===== src/rtl/flow_ctrl_pkg.sv =====
// rtl/flow_ctrl_pkg.sv - shared opcodes, encodings and FSM states for the datapath controller
package flow_ctrl_pkg;
  localparam int DATA_W = 16;
  localparam int OP_W   = 4;
  localparam int REG_W  = 4;
  localparam int IMM8_W = 8;

  localparam logic [OP_W-1:0] OP_LDI  = 4'h8;
  localparam logic [OP_W-1:0] OP_LD   = 4'h9;
  localparam logic [OP_W-1:0] OP_ST   = 4'hA;
  localparam logic [OP_W-1:0] OP_PUSH = 4'hB;
  localparam logic [OP_W-1:0] OP_POP  = 4'hC;
  localparam logic [OP_W-1:0] OP_BR   = 4'hD;
  localparam logic [OP_W-1:0] OP_PLOT = 4'hE;
  localparam logic [OP_W-1:0] OP_HALT = 4'hF;

  localparam logic [REG_W-1:0] COND_ALWAYS = 4'h0;
  localparam logic [REG_W-1:0] COND_Z      = 4'h1;
  localparam logic [REG_W-1:0] COND_NZ     = 4'h2;
  localparam logic [REG_W-1:0] COND_S      = 4'h3;
  localparam logic [REG_W-1:0] COND_OFL    = 4'h4;
  localparam logic [REG_W-1:0] COND_ERR    = 4'h5;

  localparam logic [1:0] LOAD_NONE = 2'b00;
  localparam logic [1:0] LOAD_ALU  = 2'b01;
  localparam logic [1:0] LOAD_MEM  = 2'b10;
  localparam logic [1:0] LOAD_STK  = 2'b11;

  localparam logic [3:0] ALU_ADD = 4'h0;

  typedef enum logic [2:0] {
    ST_FETCH,
    ST_EXEC,
    ST_WB,
    ST_PLOT_WAIT,
    ST_HALT
  } state_t;
endpackage


===== src/rtl/datapath_controller_if.sv =====
// rtl/datapath_controller_if.sv - control/status bundle between the controller and the datapath
interface datapath_controller_if;
  import flow_ctrl_pkg::*;

  logic [DATA_W-1:0] current_instruction;
  logic [DATA_W-1:0] signflag;
  logic [DATA_W-1:0] zeroflag;
  logic [DATA_W-1:0] overflow;
  logic [DATA_W-1:0] errorbit;
  logic              vga_ready;

  logic              program_counter_increment;
  logic [3:0]        alu_op;
  logic [DATA_W-1:0] alu_a_altern;
  logic [DATA_W-1:0] alu_b_altern;
  logic [REG_W-1:0]  alu_a_select;
  logic [REG_W-1:0]  alu_b_select;
  logic [REG_W-1:0]  alu_out_select;
  logic              alu_a_source;
  logic              alu_b_source;
  logic [1:0]        alu_load_src;
  logic              alu_store_to_mem;
  logic              alu_store_to_stk;
  logic [REG_W-1:0]  vga_color_select;
  logic [REG_W-1:0]  vga_coord_select;
  logic              vga_plot;
  logic              halted;
  logic              plot_timeout;

  modport master (
    input  current_instruction, signflag, zeroflag, overflow, errorbit, vga_ready,
    output program_counter_increment, alu_op, alu_a_altern, alu_b_altern,
           alu_a_select, alu_b_select, alu_out_select, alu_a_source, alu_b_source,
           alu_load_src, alu_store_to_mem, alu_store_to_stk,
           vga_color_select, vga_coord_select, vga_plot, halted, plot_timeout
  );

  modport slave (
    output current_instruction, signflag, zeroflag, overflow, errorbit, vga_ready,
    input  program_counter_increment, alu_op, alu_a_altern, alu_b_altern,
           alu_a_select, alu_b_select, alu_out_select, alu_a_source, alu_b_source,
           alu_load_src, alu_store_to_mem, alu_store_to_stk,
           vga_color_select, vga_coord_select, vga_plot, halted, plot_timeout
  );
endinterface


===== src/rtl/branch_condition_eval.sv =====
// rtl/branch_condition_eval.sv - combinational branch condition check against per-register flags
module branch_condition_eval
  import flow_ctrl_pkg::*;
(
  input  logic [REG_W-1:0]  cond,
  input  logic [REG_W-1:0]  ra,
  input  logic [DATA_W-1:0] signflag,
  input  logic [DATA_W-1:0] zeroflag,
  input  logic [DATA_W-1:0] overflow,
  input  logic [DATA_W-1:0] errorbit,
  output logic              taken
);
  always_comb begin
    taken = 1'b0;
    case (cond)
      COND_ALWAYS: taken = 1'b1;
      COND_Z:      taken = zeroflag[ra];
      COND_NZ:     taken = ~zeroflag[ra];
      COND_S:      taken = signflag[ra];
      COND_OFL:    taken = overflow[ra];
      COND_ERR:    taken = errorbit[ra];
      default:     taken = 1'b0;
    endcase
  end
endmodule


===== src/rtl/datapath_controller.sv =====
// rtl/datapath_controller.sv - instruction decode and sequencing FSM driving the datapath controls
module datapath_controller
  import flow_ctrl_pkg::*;
#(
  parameter int PLOT_TIMEOUT = 1023
) (
  input logic clock,
  input logic reset,
  datapath_controller_if.master dp
);
  localparam int CNT_W = $clog2(PLOT_TIMEOUT + 1);
  localparam logic [CNT_W-1:0] WAIT_LAST = CNT_W'(PLOT_TIMEOUT - 1);

  state_t            state, state_next;
  logic [DATA_W-1:0] ir;
  logic [CNT_W-1:0]  wait_cnt;
  logic              plot_timeout_q;
  logic              taken;
  logic              plot_expire;

  logic [OP_W-1:0]   op;
  logic [REG_W-1:0]  rd, ra, rb;
  logic [DATA_W-1:0] imm8_ext, imm4_ext;

  assign op       = ir[15:12];
  assign rd       = ir[11:8];
  assign ra       = ir[7:4];
  assign rb       = ir[3:0];
  assign imm8_ext = {{(DATA_W-IMM8_W){1'b0}}, ir[IMM8_W-1:0]};
  assign imm4_ext = {{(DATA_W-REG_W){1'b0}}, rb};

  // Last permitted wait cycle with no acceptance: abandon the plot.
  assign plot_expire = (wait_cnt == WAIT_LAST) && !dp.vga_ready;

  branch_condition_eval u_branch_condition_eval (
    .cond     (rd),
    .ra       (ra),
    .signflag (dp.signflag),
    .zeroflag (dp.zeroflag),
    .overflow (dp.overflow),
    .errorbit (dp.errorbit),
    .taken    (taken)
  );

  always_ff @(posedge clock or posedge reset) begin
    if (reset) begin
      state          <= ST_FETCH;
      ir             <= '0;
      wait_cnt       <= '0;
      plot_timeout_q <= 1'b0;
    end else begin
      state    <= state_next;
      if (state == ST_FETCH) ir <= dp.current_instruction;
      wait_cnt <= (state == ST_PLOT_WAIT) ? wait_cnt + 1'b1 : '0;
      if (state == ST_PLOT_WAIT && plot_expire) plot_timeout_q <= 1'b1;
    end
  end

  always_comb begin
    state_next = state;
    case (state)
      ST_FETCH: state_next = ST_EXEC;
      ST_EXEC: begin
        case (op)
          OP_LD, OP_POP: state_next = ST_WB;
          OP_PLOT:       state_next = ST_PLOT_WAIT;
          OP_HALT:       state_next = ST_HALT;
          default:       state_next = ST_FETCH;
        endcase
      end
      ST_WB:        state_next = ST_FETCH;
      ST_PLOT_WAIT: if (dp.vga_ready || plot_expire) state_next = ST_FETCH;
      ST_HALT:      state_next = ST_HALT;
      default:      state_next = ST_FETCH;
    endcase
  end

  always_comb begin
    dp.program_counter_increment = 1'b0;
    dp.alu_op           = ALU_ADD;
    dp.alu_a_altern     = '0;
    dp.alu_b_altern     = '0;
    dp.alu_a_select     = '0;
    dp.alu_b_select     = '0;
    dp.alu_out_select   = '0;
    dp.alu_a_source     = 1'b0;
    dp.alu_b_source     = 1'b0;
    dp.alu_load_src     = LOAD_NONE;
    dp.alu_store_to_mem = 1'b0;
    dp.alu_store_to_stk = 1'b0;
    dp.vga_color_select = '0;
    dp.vga_coord_select = '0;
    dp.vga_plot         = 1'b0;
    dp.halted           = (state == ST_HALT);
    dp.plot_timeout     = plot_timeout_q;
    case (state)
      ST_EXEC: begin
        dp.program_counter_increment = 1'b1;
        case (op)
          OP_LDI: begin
            dp.alu_a_altern   = imm8_ext;
            dp.alu_a_source   = 1'b1;
            dp.alu_b_source   = 1'b1;
            dp.alu_load_src   = LOAD_ALU;
            dp.alu_out_select = rd;
            dp.program_counter_increment = (rd != '0);
          end
          OP_LD, OP_POP, OP_ST, OP_PUSH: begin
            dp.alu_a_select     = ra;
            dp.alu_b_altern     = imm4_ext;
            dp.alu_b_source     = 1'b1;
            dp.alu_out_select   = rd;
            dp.alu_store_to_mem = (op == OP_ST);
            dp.alu_store_to_stk = (op == OP_PUSH);
          end
          OP_BR: begin
            // Taken branch writes Rrb + 0 into R0 (the PC).
            if (taken) begin
              dp.alu_a_select = rb;
              dp.alu_b_source = 1'b1;
              dp.alu_load_src = LOAD_ALU;
              dp.program_counter_increment = 1'b0;
            end
          end
          OP_PLOT: begin
            dp.vga_color_select = rd;
            dp.vga_coord_select = ra;
          end
          OP_HALT: ;
          default: begin
            dp.alu_op         = {1'b0, op[2:0]};
            dp.alu_a_select   = ra;
            dp.alu_b_select   = rb;
            dp.alu_load_src   = LOAD_ALU;
            dp.alu_out_select = rd;
            dp.program_counter_increment = (rd != '0);
          end
        endcase
      end
      ST_WB: begin
        dp.alu_a_select   = ra;
        dp.alu_b_altern   = imm4_ext;
        dp.alu_b_source   = 1'b1;
        dp.alu_out_select = rd;
        dp.alu_load_src   = (op == OP_LD) ? LOAD_MEM : LOAD_STK;
      end
      ST_PLOT_WAIT: begin
        dp.vga_color_select = rd;
        dp.vga_coord_select = ra;
        dp.vga_plot         = 1'b1;
      end
      default: ;
    endcase
  end
endmodule


===== src/flat_wrapper.sv =====
// flat-port wrapper written by rule: the top's interface ports become plain ports
module datapath_controller_flat import flow_ctrl_pkg::*;
#(
  parameter int PLOT_TIMEOUT = 1023
)
  (clock, reset, dp_current_instruction, dp_signflag, dp_zeroflag, dp_overflow, dp_errorbit, dp_vga_ready, dp_program_counter_increment, dp_alu_op, dp_alu_a_altern, dp_alu_b_altern, dp_alu_a_select, dp_alu_b_select, dp_alu_out_select, dp_alu_a_source, dp_alu_b_source, dp_alu_load_src, dp_alu_store_to_mem, dp_alu_store_to_stk, dp_vga_color_select, dp_vga_coord_select, dp_vga_plot, dp_halted, dp_plot_timeout);
  datapath_controller_if dp_i ();
  input logic clock;
  input logic reset;
  input wire logic [$bits(dp_i.current_instruction)-1:0] dp_current_instruction;
  input wire logic [$bits(dp_i.signflag)-1:0] dp_signflag;
  input wire logic [$bits(dp_i.zeroflag)-1:0] dp_zeroflag;
  input wire logic [$bits(dp_i.overflow)-1:0] dp_overflow;
  input wire logic [$bits(dp_i.errorbit)-1:0] dp_errorbit;
  input wire logic [$bits(dp_i.vga_ready)-1:0] dp_vga_ready;
  output wire logic [$bits(dp_i.program_counter_increment)-1:0] dp_program_counter_increment;
  output wire logic [$bits(dp_i.alu_op)-1:0] dp_alu_op;
  output wire logic [$bits(dp_i.alu_a_altern)-1:0] dp_alu_a_altern;
  output wire logic [$bits(dp_i.alu_b_altern)-1:0] dp_alu_b_altern;
  output wire logic [$bits(dp_i.alu_a_select)-1:0] dp_alu_a_select;
  output wire logic [$bits(dp_i.alu_b_select)-1:0] dp_alu_b_select;
  output wire logic [$bits(dp_i.alu_out_select)-1:0] dp_alu_out_select;
  output wire logic [$bits(dp_i.alu_a_source)-1:0] dp_alu_a_source;
  output wire logic [$bits(dp_i.alu_b_source)-1:0] dp_alu_b_source;
  output wire logic [$bits(dp_i.alu_load_src)-1:0] dp_alu_load_src;
  output wire logic [$bits(dp_i.alu_store_to_mem)-1:0] dp_alu_store_to_mem;
  output wire logic [$bits(dp_i.alu_store_to_stk)-1:0] dp_alu_store_to_stk;
  output wire logic [$bits(dp_i.vga_color_select)-1:0] dp_vga_color_select;
  output wire logic [$bits(dp_i.vga_coord_select)-1:0] dp_vga_coord_select;
  output wire logic [$bits(dp_i.vga_plot)-1:0] dp_vga_plot;
  output wire logic [$bits(dp_i.halted)-1:0] dp_halted;
  output wire logic [$bits(dp_i.plot_timeout)-1:0] dp_plot_timeout;
  assign dp_i.current_instruction = dp_current_instruction;
  assign dp_i.signflag = dp_signflag;
  assign dp_i.zeroflag = dp_zeroflag;
  assign dp_i.overflow = dp_overflow;
  assign dp_i.errorbit = dp_errorbit;
  assign dp_i.vga_ready = dp_vga_ready;
  assign dp_program_counter_increment = dp_i.program_counter_increment;
  assign dp_alu_op = dp_i.alu_op;
  assign dp_alu_a_altern = dp_i.alu_a_altern;
  assign dp_alu_b_altern = dp_i.alu_b_altern;
  assign dp_alu_a_select = dp_i.alu_a_select;
  assign dp_alu_b_select = dp_i.alu_b_select;
  assign dp_alu_out_select = dp_i.alu_out_select;
  assign dp_alu_a_source = dp_i.alu_a_source;
  assign dp_alu_b_source = dp_i.alu_b_source;
  assign dp_alu_load_src = dp_i.alu_load_src;
  assign dp_alu_store_to_mem = dp_i.alu_store_to_mem;
  assign dp_alu_store_to_stk = dp_i.alu_store_to_stk;
  assign dp_vga_color_select = dp_i.vga_color_select;
  assign dp_vga_coord_select = dp_i.vga_coord_select;
  assign dp_vga_plot = dp_i.vga_plot;
  assign dp_halted = dp_i.halted;
  assign dp_plot_timeout = dp_i.plot_timeout;
  datapath_controller #(.PLOT_TIMEOUT(PLOT_TIMEOUT)) u_core (.clock(clock), .reset(reset), .dp(dp_i));
endmodule

===== config.mk =====
export PLATFORM = asap7
export DESIGN_NAME = datapath_controller_flat
export DESIGN_NICKNAME = d
export VERILOG_FILES = /design/src/rtl/flow_ctrl_pkg.sv /design/src/rtl/datapath_controller_if.sv /design/src/rtl/branch_condition_eval.sv /design/src/rtl/datapath_controller.sv /design/src/flat_wrapper.sv
export SDC_FILE = /design/constraint.sdc
export NUM_CORES = 1
export LEC_CHECK = 0
export CAP_MARGIN = 20
export CORE_UTILIZATION = 55
export CORNER = BC
export CTS_CLUSTER_DIAMETER = 15
export DETAILED_ROUTE_END_ITERATION = 10
export DONT_BUFFER_PORTS = 1
export GPL_TIMING_DRIVEN = 0
export PLACE_DENSITY_LB_ADDON = 0.2
export SLEW_MARGIN = 15
export SYNTH_ARGS = -nofsm -noshare
export SYNTH_HDL_FRONTEND = slang
export SYNTH_HIERARCHICAL = 1
export SYNTH_MINIMUM_KEEP_SIZE = 0
export SYNTH_SLANG_ARGS = --single-unit

===== constraint.sdc =====
# times in ps, capacitances in fF
create_clock -name clock -period 310 [get_ports clock]
set_input_delay 62 -clock clock [delete_from_list [all_inputs] [get_ports clock]]
set_output_delay 62 -clock clock [all_outputs]
set_load 0.5 [all_outputs]

==> impl_metrics.ini, run 1 <==
[logic_synthesis]
synth_area_leaders = DFFASRHQNx1, NAND2x1, OA211x2
yosysTopAreaCell = DFFASRHQNx1
ys_seq_area_share_pct = 27.5
syn_avg_cell_area_um2 = 0.111
yosys_warnings = 34
synth_cell_types = 33
synth_ff_type = DFFASRHQNx1
syn_inst = 371
synth-seq-cells = 30
synth_area_um2 = 41.3
synth_top_area_share_pct = 27.5
async_flop_share_pct = 100

[placement]
hpwl_um = 828
portBuffers = 0
place_congestion = 0.597
placed_cell_area_um2 = 45.4

[cts]
tritoncts = done
cts_sinks = 30
clk_pin_slew_worst_paths_ps = 21
cts_root_buffer = BUFx2
cts_made_buffers = 5
clk_path_buf_depth = 2
ctsHtreeMaxLevel = 2
clk_latency_ps = 37
cts-hold-fix-buffers = 0

[timing]
hold_viol = 0
fin_crit_ps = 378
worstMarginPinSlew_ps = 190
rsz0062_at_grt = yes
setup_viol = 7
tns_ps = -443
slew_headroom_pct = 40.6
timing.hold.ws_ps = 25.4
fmax_mhz = 2640
post-route-period-util_pct = 122
final_max_slew_viol_count = 0
setup_ws_ps = -68.1
fin_skew_ps = 3.67

[finish]
fin_area_um2 = 47.6
area_growth_pct = 15.2
antenna_cells = 0
fin_nets = 525
fin_util_pct = 65.9
drive_above_1_share_pct = 34.2

[power]
power.density_nw_per_um2 = 28600
peakVddDrop_uv = 6190
fin_total_pwr_w = 0.00136
p_leak_nw = 26.1

[route]
final_antenna_net_count = 0
via_count = 3542
drt-total-wl_um = 1040
drcViolationCount = 0
drtPass1Iterations = 4
avgViaCountPerCell = 7.03
wire_per_inst_um = 2.06
drtIter0Drc = 91

[run]
cap_viol_max_count = 0

[setup_path]
r2r-start = u_core/state[0]
cp_max_fo = 6
reg2reg_depth = 4
endpoint = dp_alu_a_select[2]
crit_required_ps = 248
rrSetupSlack_ps = 125
r2r-end = u_core/ir[3]
cp.arrival_ps = 316
path_class = flip-flop to primary output
crit_start = u_core/ir[5]
startpoint_type = flip-flop
crit_path_end_kind = primary output

[floorplanning]
die_h_um = 10.7
core_area_um2 = 72.3
start_util_pct = 57.2
dieWidth_um = 10.7
dieArea_um2 = 114
rows = 31
boundaryPins = 149

[outcome]
status = finished, violations left
violations = setup timing

[min_path]
hp-class = input pin to flip-flop

[global_route]
grt_max_degree = 31
grt_pass1_wl_um = 1580
grt_pass1_vias = 3456
track_usage_pct = 11.0
grt-ovfl-total = 0
flip-flops by register name (all words and copies together), names as in the netlist:
signal / count
u_core/dp.plot_timeout: 1
u_core/state: 3
u_core/wait_cnt: 10
u_core/ir: 16
area by class of cell:
class | count | area [µm²]
tie cells | 51 | 2.23
fillers | 458 | 24.7
well taps | 62 | 1.81
repair buffers | 15 | 1.40
flip-flops and latches | 30 | 11.4
multi-input cells | 236 | 23.5
plain buffers | 44 | 4.10
inverters | 59 | 2.68
clock buffers | 7 | 0.510
repair_timing:
action | in CTS | in global routing
cloned | 4 | 0
pin swaps | 10 | 1
setup buffers | 9 | 3
resized for setup | 12 | 1
endpoints found under the hold margin | 0 | 0
endpoints found under the setup margin | 7 | 7
how the worst min path moves through the flow:
stage                                           from                     end  slack (ps)  cells past startpoint
after floorplan               u_core/dp.plot_timeout  u_core/dp.plot_timeout          36                      1
after global placement        u_core/dp.plot_timeout  u_core/dp.plot_timeout          37                      1
after detailed placement      u_core/dp.plot_timeout  u_core/dp.plot_timeout          38                      1
after CTS                 dp_current_instruction[15]           u_core/ir[15]          25                      1
after global routing      dp_current_instruction[14]           u_core/ir[14]          23                      1
final                     dp_current_instruction[15]           u_core/ir[15]          25                      1
layer usage:
| layer | part of all wire (%) | up-vias | global-route usage [%] | wire length (µm) |
|---|---|---|---|---|
| M4 | 15 | 108 | 5.27 | 156 |
| M2 | 30 | 1770 | 22.3 | 311 |
| M3 | 46 | 361 | 21.1 | 473 |
| M6 | 0 | 0 | 0 | 0 |
| M1 | - | 1303 | - | - |
| M5 | 9.2 | 0 | 5.85 | 96 |
| M7 | 0 | - | 0 | 0 |
power breakdown:
part	switching, W	leakage [nW]	internal (W)
registers	0.0000630	3.41	0.000201
clock network	0.0000479	0.304	0.0000299
logic	0.000509	22.4	0.000510
total	0.000620	26.1	0.000741
cell usage after synthesis (all sizes together), types with 3 or more instances:
| master | number |
|---|---|
| INV | 59 |
| BUF | 44 |
| NAND2 | 43 |
| DFFASRHQN | 30 |
| NOR2 | 29 |
| OA211 | 27 |
| AND3 | 25 |
| AO21 | 22 |
| OR3 | 22 |
| OA21 | 20 |
| AND2 | 9 |
| AO32 | 7 |
| OR2 | 7 |
| OR4 | 7 |
| AND4 | 4 |
| AOI211 | 3 |
| OAI21 | 3 |
cell usage in the layout, fill, tap and decap left out:
cell	instances
NOR2x2	9
INVx1	52
AND2x2	8
OR4x1	7
AO21x1	22
INVx2	7
TIELOx1	21
AND2x4	1
BUFx3	18
XOR2x2	2
AOI21x1	2
OA33x2	1
NOR2x1	20
OR5x1	1
OA211x2	27
AO33x2	1
NAND2x2	1
TIEHIx1	30
BUFx2	38
OR2x2	7
OR3x1	22
BUFx6f	7
AND3x1	24
AO32x1	7
OAI21x1	3
AOI211x1	3
OA21x2	20
XNOR2x1	1
AND4x1	4
AND3x2	1
BUFx12f	2
DFFASRHQNx1	30
BUFx4f	1
NAND2x1	42
per-stage QoR:
stage / setup WS [ps] / instances
after global placement: -48.4 / 482
after floorplan: -25.4 / 420
after CTS: -64.9 / 502
final: -68.1 / 504
after global routing: -76.5 / 504
after detailed placement: -49.2 / 482
cells by family after synthesis:
kind of cell	synth area share [%]
simple gates	33.1
compound gates	22.6
flops	27.5
buf+inv	15.4
other cells	0.212
xor+xnor	1.20
critical path, stage by stage (launching register included):
cell	delay [ps]
DFFASRHQNx1	48
INVx2	12
BUFx6f	18
BUFx12f	15
NAND2x1	6
OA211x2	25
OR3x1	22
AND3x1	13
OR3x1	21
NAND2x1	11
AO32x1	22
AND4x1	27
AND2x2	19
AO32x1	19
Note: power is estimated with default switching activity, not from simulation.
==> inputs of run 2 (changes only) <==
--- a/config.mk
+++ b/config.mk
@@ -9,9 +9,9 @@
 export CORE_UTILIZATION = 55
 export CORNER = BC
-export CTS_CLUSTER_DIAMETER = 15
 export DETAILED_ROUTE_END_ITERATION = 10
 export DONT_BUFFER_PORTS = 1
 export GPL_TIMING_DRIVEN = 0
 export PLACE_DENSITY_LB_ADDON = 0.2
+export SKIP_CTS_REPAIR_TIMING = 1
 export SLEW_MARGIN = 15
 export SYNTH_ARGS = -nofsm -noshare
==> constraint.sdc (replaced) <==
# times in ps, capacitances in fF
create_clock -name clock -period 310 [get_ports clock]
set_input_delay 31 -clock clock [delete_from_list [all_inputs] [get_ports clock]]
set_output_delay 31 -clock clock [all_outputs]
set_load 0.5 [all_outputs]
==> run 2 against run 1 <==
Compared with the run above:
- the flow still finishes with violations (setup timing)
- cell area grew 1.3%
- worst setup slack better by 16 ps
- power down 0.42%
- hold slack got worse by 22 ps
- register-to-register slack lost 3 ps
- combinational power decreased by 5%
- die area did not move
- non-clock buffer count rose by 9
- sequential share of layout area fell by 0.32 points
- first-iteration DRC count is 12% lower
- critical path type unchanged
- critical endpoint is now dp_alu_a_select[3]
- largest cell class unchanged
==> impl_metrics.ini, run 2 (synthesis results as in run 1) <==
[cts]
ctsHtreeMaxLevel = 2
clk_latency_ps = 38
clk_path_buf_depth = 2
tritoncts = done
cts_made_buffers = 5
clk_pin_slew_worst_paths_ps = 24
cts_sinks = 30
cts_root_buffer = BUFx2

[timing]
post-route-period-util_pct = 117
slew_headroom_pct = 42.1
hold_viol = 0
worstMarginPinSlew_ps = 185
fin_crit_ps = 363
fin_skew_ps = 3.90
rsz0062_at_grt = yes
final_max_slew_viol_count = 0
setup_viol = 7
fmax_mhz = 2760
setup_ws_ps = -52.5

[min_path]
min_path_cells = 3
hold_end = u_core/dp.plot_timeout
hp-class = input pin to flip-flop
worstHoldStart = dp_vga_ready

[floorplanning]
core_area_um2 = 72.3
die_h_um = 10.7
dieWidth_um = 10.7
start_util_pct = 57.2
dieArea_um2 = 114
boundaryPins = 149
rows = 31

[placement]
place_congestion = 0.550
pre_cts_slack_ps = -20.9
portBuffers = 0
placed_cell_area_um2 = 45.4
hpwl_um = 807

[setup_path]
rrSetupSlack_ps = 122
path_class = flip-flop to primary output
cp.arrival_ps = 332
crit_path_end_kind = primary output
r2r-start = u_core/state[0]
reg2reg_depth = 4
startpoint_type = flip-flop
crit_required_ps = 279
r2r-end = u_core/ir[5]
cp_max_fo = 10

[finish]
layout_common_cells = BUFx2, INVx1, NAND2x1, DFFASRHQNx1, TIEHIx1
reg_top3 = u_core/ir (16), u_core/wait_cnt (10), u_core/state (3)
fin_nets = 534
fillers = 439
drive_above_1_share_pct = 35.2
largest-register = u_core/ir
antenna_cells = 0
fin_area_um2 = 48.3
area_growth_pct = 16.7
largest_reg_flops = 16

[global_route]
track_usage_pct = 10.4
grt_max_degree = 31
grt_pass1_vias = 3230
grt-ovfl-total = 0
top_usage_layer = M2
grtUsagem4_pct = 5.77
use_m3_pct = 20.1
use_m2_pct = 20.2
grt_pass1_wl_um = 1510

[route]
drtPass1Iterations = 4
final_antenna_net_count = 0
drt-total-wl_um = 1010
drcViolationCount = 0
drtIter0Drc = 80
via_count = 3539
avgViaCountPerCell = 6.89
wire_per_inst_um = 1.97

[run]
cap_viol_max_count = 0

[power]
power.density_nw_per_um2 = 28100
p_leak_nw = 26.3
peakVddDrop_uv = 6660

[outcome]
status = finished, violations left
violations = setup timing
## run 2: cell count changes in the layout (fill, tap and decap cells not counted), sizes merged
cell / before / now
BUF: 66 / 75
INV: 59 / 60
## run 2: critical path, cell delays in order (launching register included)
cell and delay, ps:
DFFASRHQNx1 57, INVx2 15, BUFx6f 18, BUFx4f 20, NAND2x1 7, OA211x2 25, OR3x1 21, AND3x1 14
NOR2x1 8, AO32x1 18, AO32x1 21, AND4x1 28, AND2x2 20, AO32x1 20
## run 2: stage by stage
| step | hold slack (ps) | power [W] | cells | util (%) | TNS (ps) |
|---|---|---|---|---|---|
| finish | 3.49 | 0.00136 | 514 | 66.8 | -327 |
| global route | 2.86 | 0.00140 | 514 | 66.8 | -396 |
| CTS | -7.58 | 0.00131 | 490 | 64.0 | -393 |
| detailed placement | 35.8 | 0.00120 | 482 | 62.8 | -99.0 |
| global placement | 35.6 | 0.00119 | 482 | 62.8 | -94.0 |
| floorplan | 34.7 | 0.00111 | 420 | - | 0 |
## run 2: how the worst max path moves through the flow
stage	to	cells after the start	startpoint	slack (ps)
after floorplan	dp_alu_a_select[0]	12	u_core/ir[5]	1
after global placement	dp_alu_a_select[2]	12	u_core/ir[4]	-20
after detailed placement	dp_alu_a_select[3]	12	u_core/ir[4]	-21
after CTS	dp_alu_a_select[3]	12	u_core/ir[4]	-64
after global routing	dp_alu_a_select[3]	12	u_core/ir[5]	-62
final	dp_alu_a_select[3]	13	u_core/ir[5]	-53
## run 2: routing by layer
layer / up-vias / routed length, µm / share of wire, %
M1: 1323 / - / -
M2: 1831 / 322 / 32
M3: 300 / 463 / 46
M4: 85 / 152 / 15
M5: 0 / 75 / 7.4
M6: 0 / 0 / 0
M7: - / 0 / 0
## run 2: final cells by class
cell class | instances | area (µm²) | area share, %
Multi-Input combinational cell | 236 | 23.5 | 48.7
Sequential cell | 30 | 11.4 | 23.6
Buffer | 44 | 3.95 | 8.18
Inverter | 59 | 2.65 | 5.50
Tie cell | 51 | 2.23 | 4.62
Timing Repair Buffer | 24 | 1.87 | 3.87
Tap cell | 62 | 1.81 | 3.75
Clock buffer | 7 | 0.773 | 1.60
Clock inverter | 1 | 0.0875 | 0.181
## run 2: power by group
part | internal, W | leakage (nW) | switching, W
Clock | 0.0000598 | 0.663 | 0.0000558
Combinational | 0.000480 | 22.2 | 0.000494
Sequential | 0.000201 | 3.41 | 0.0000654
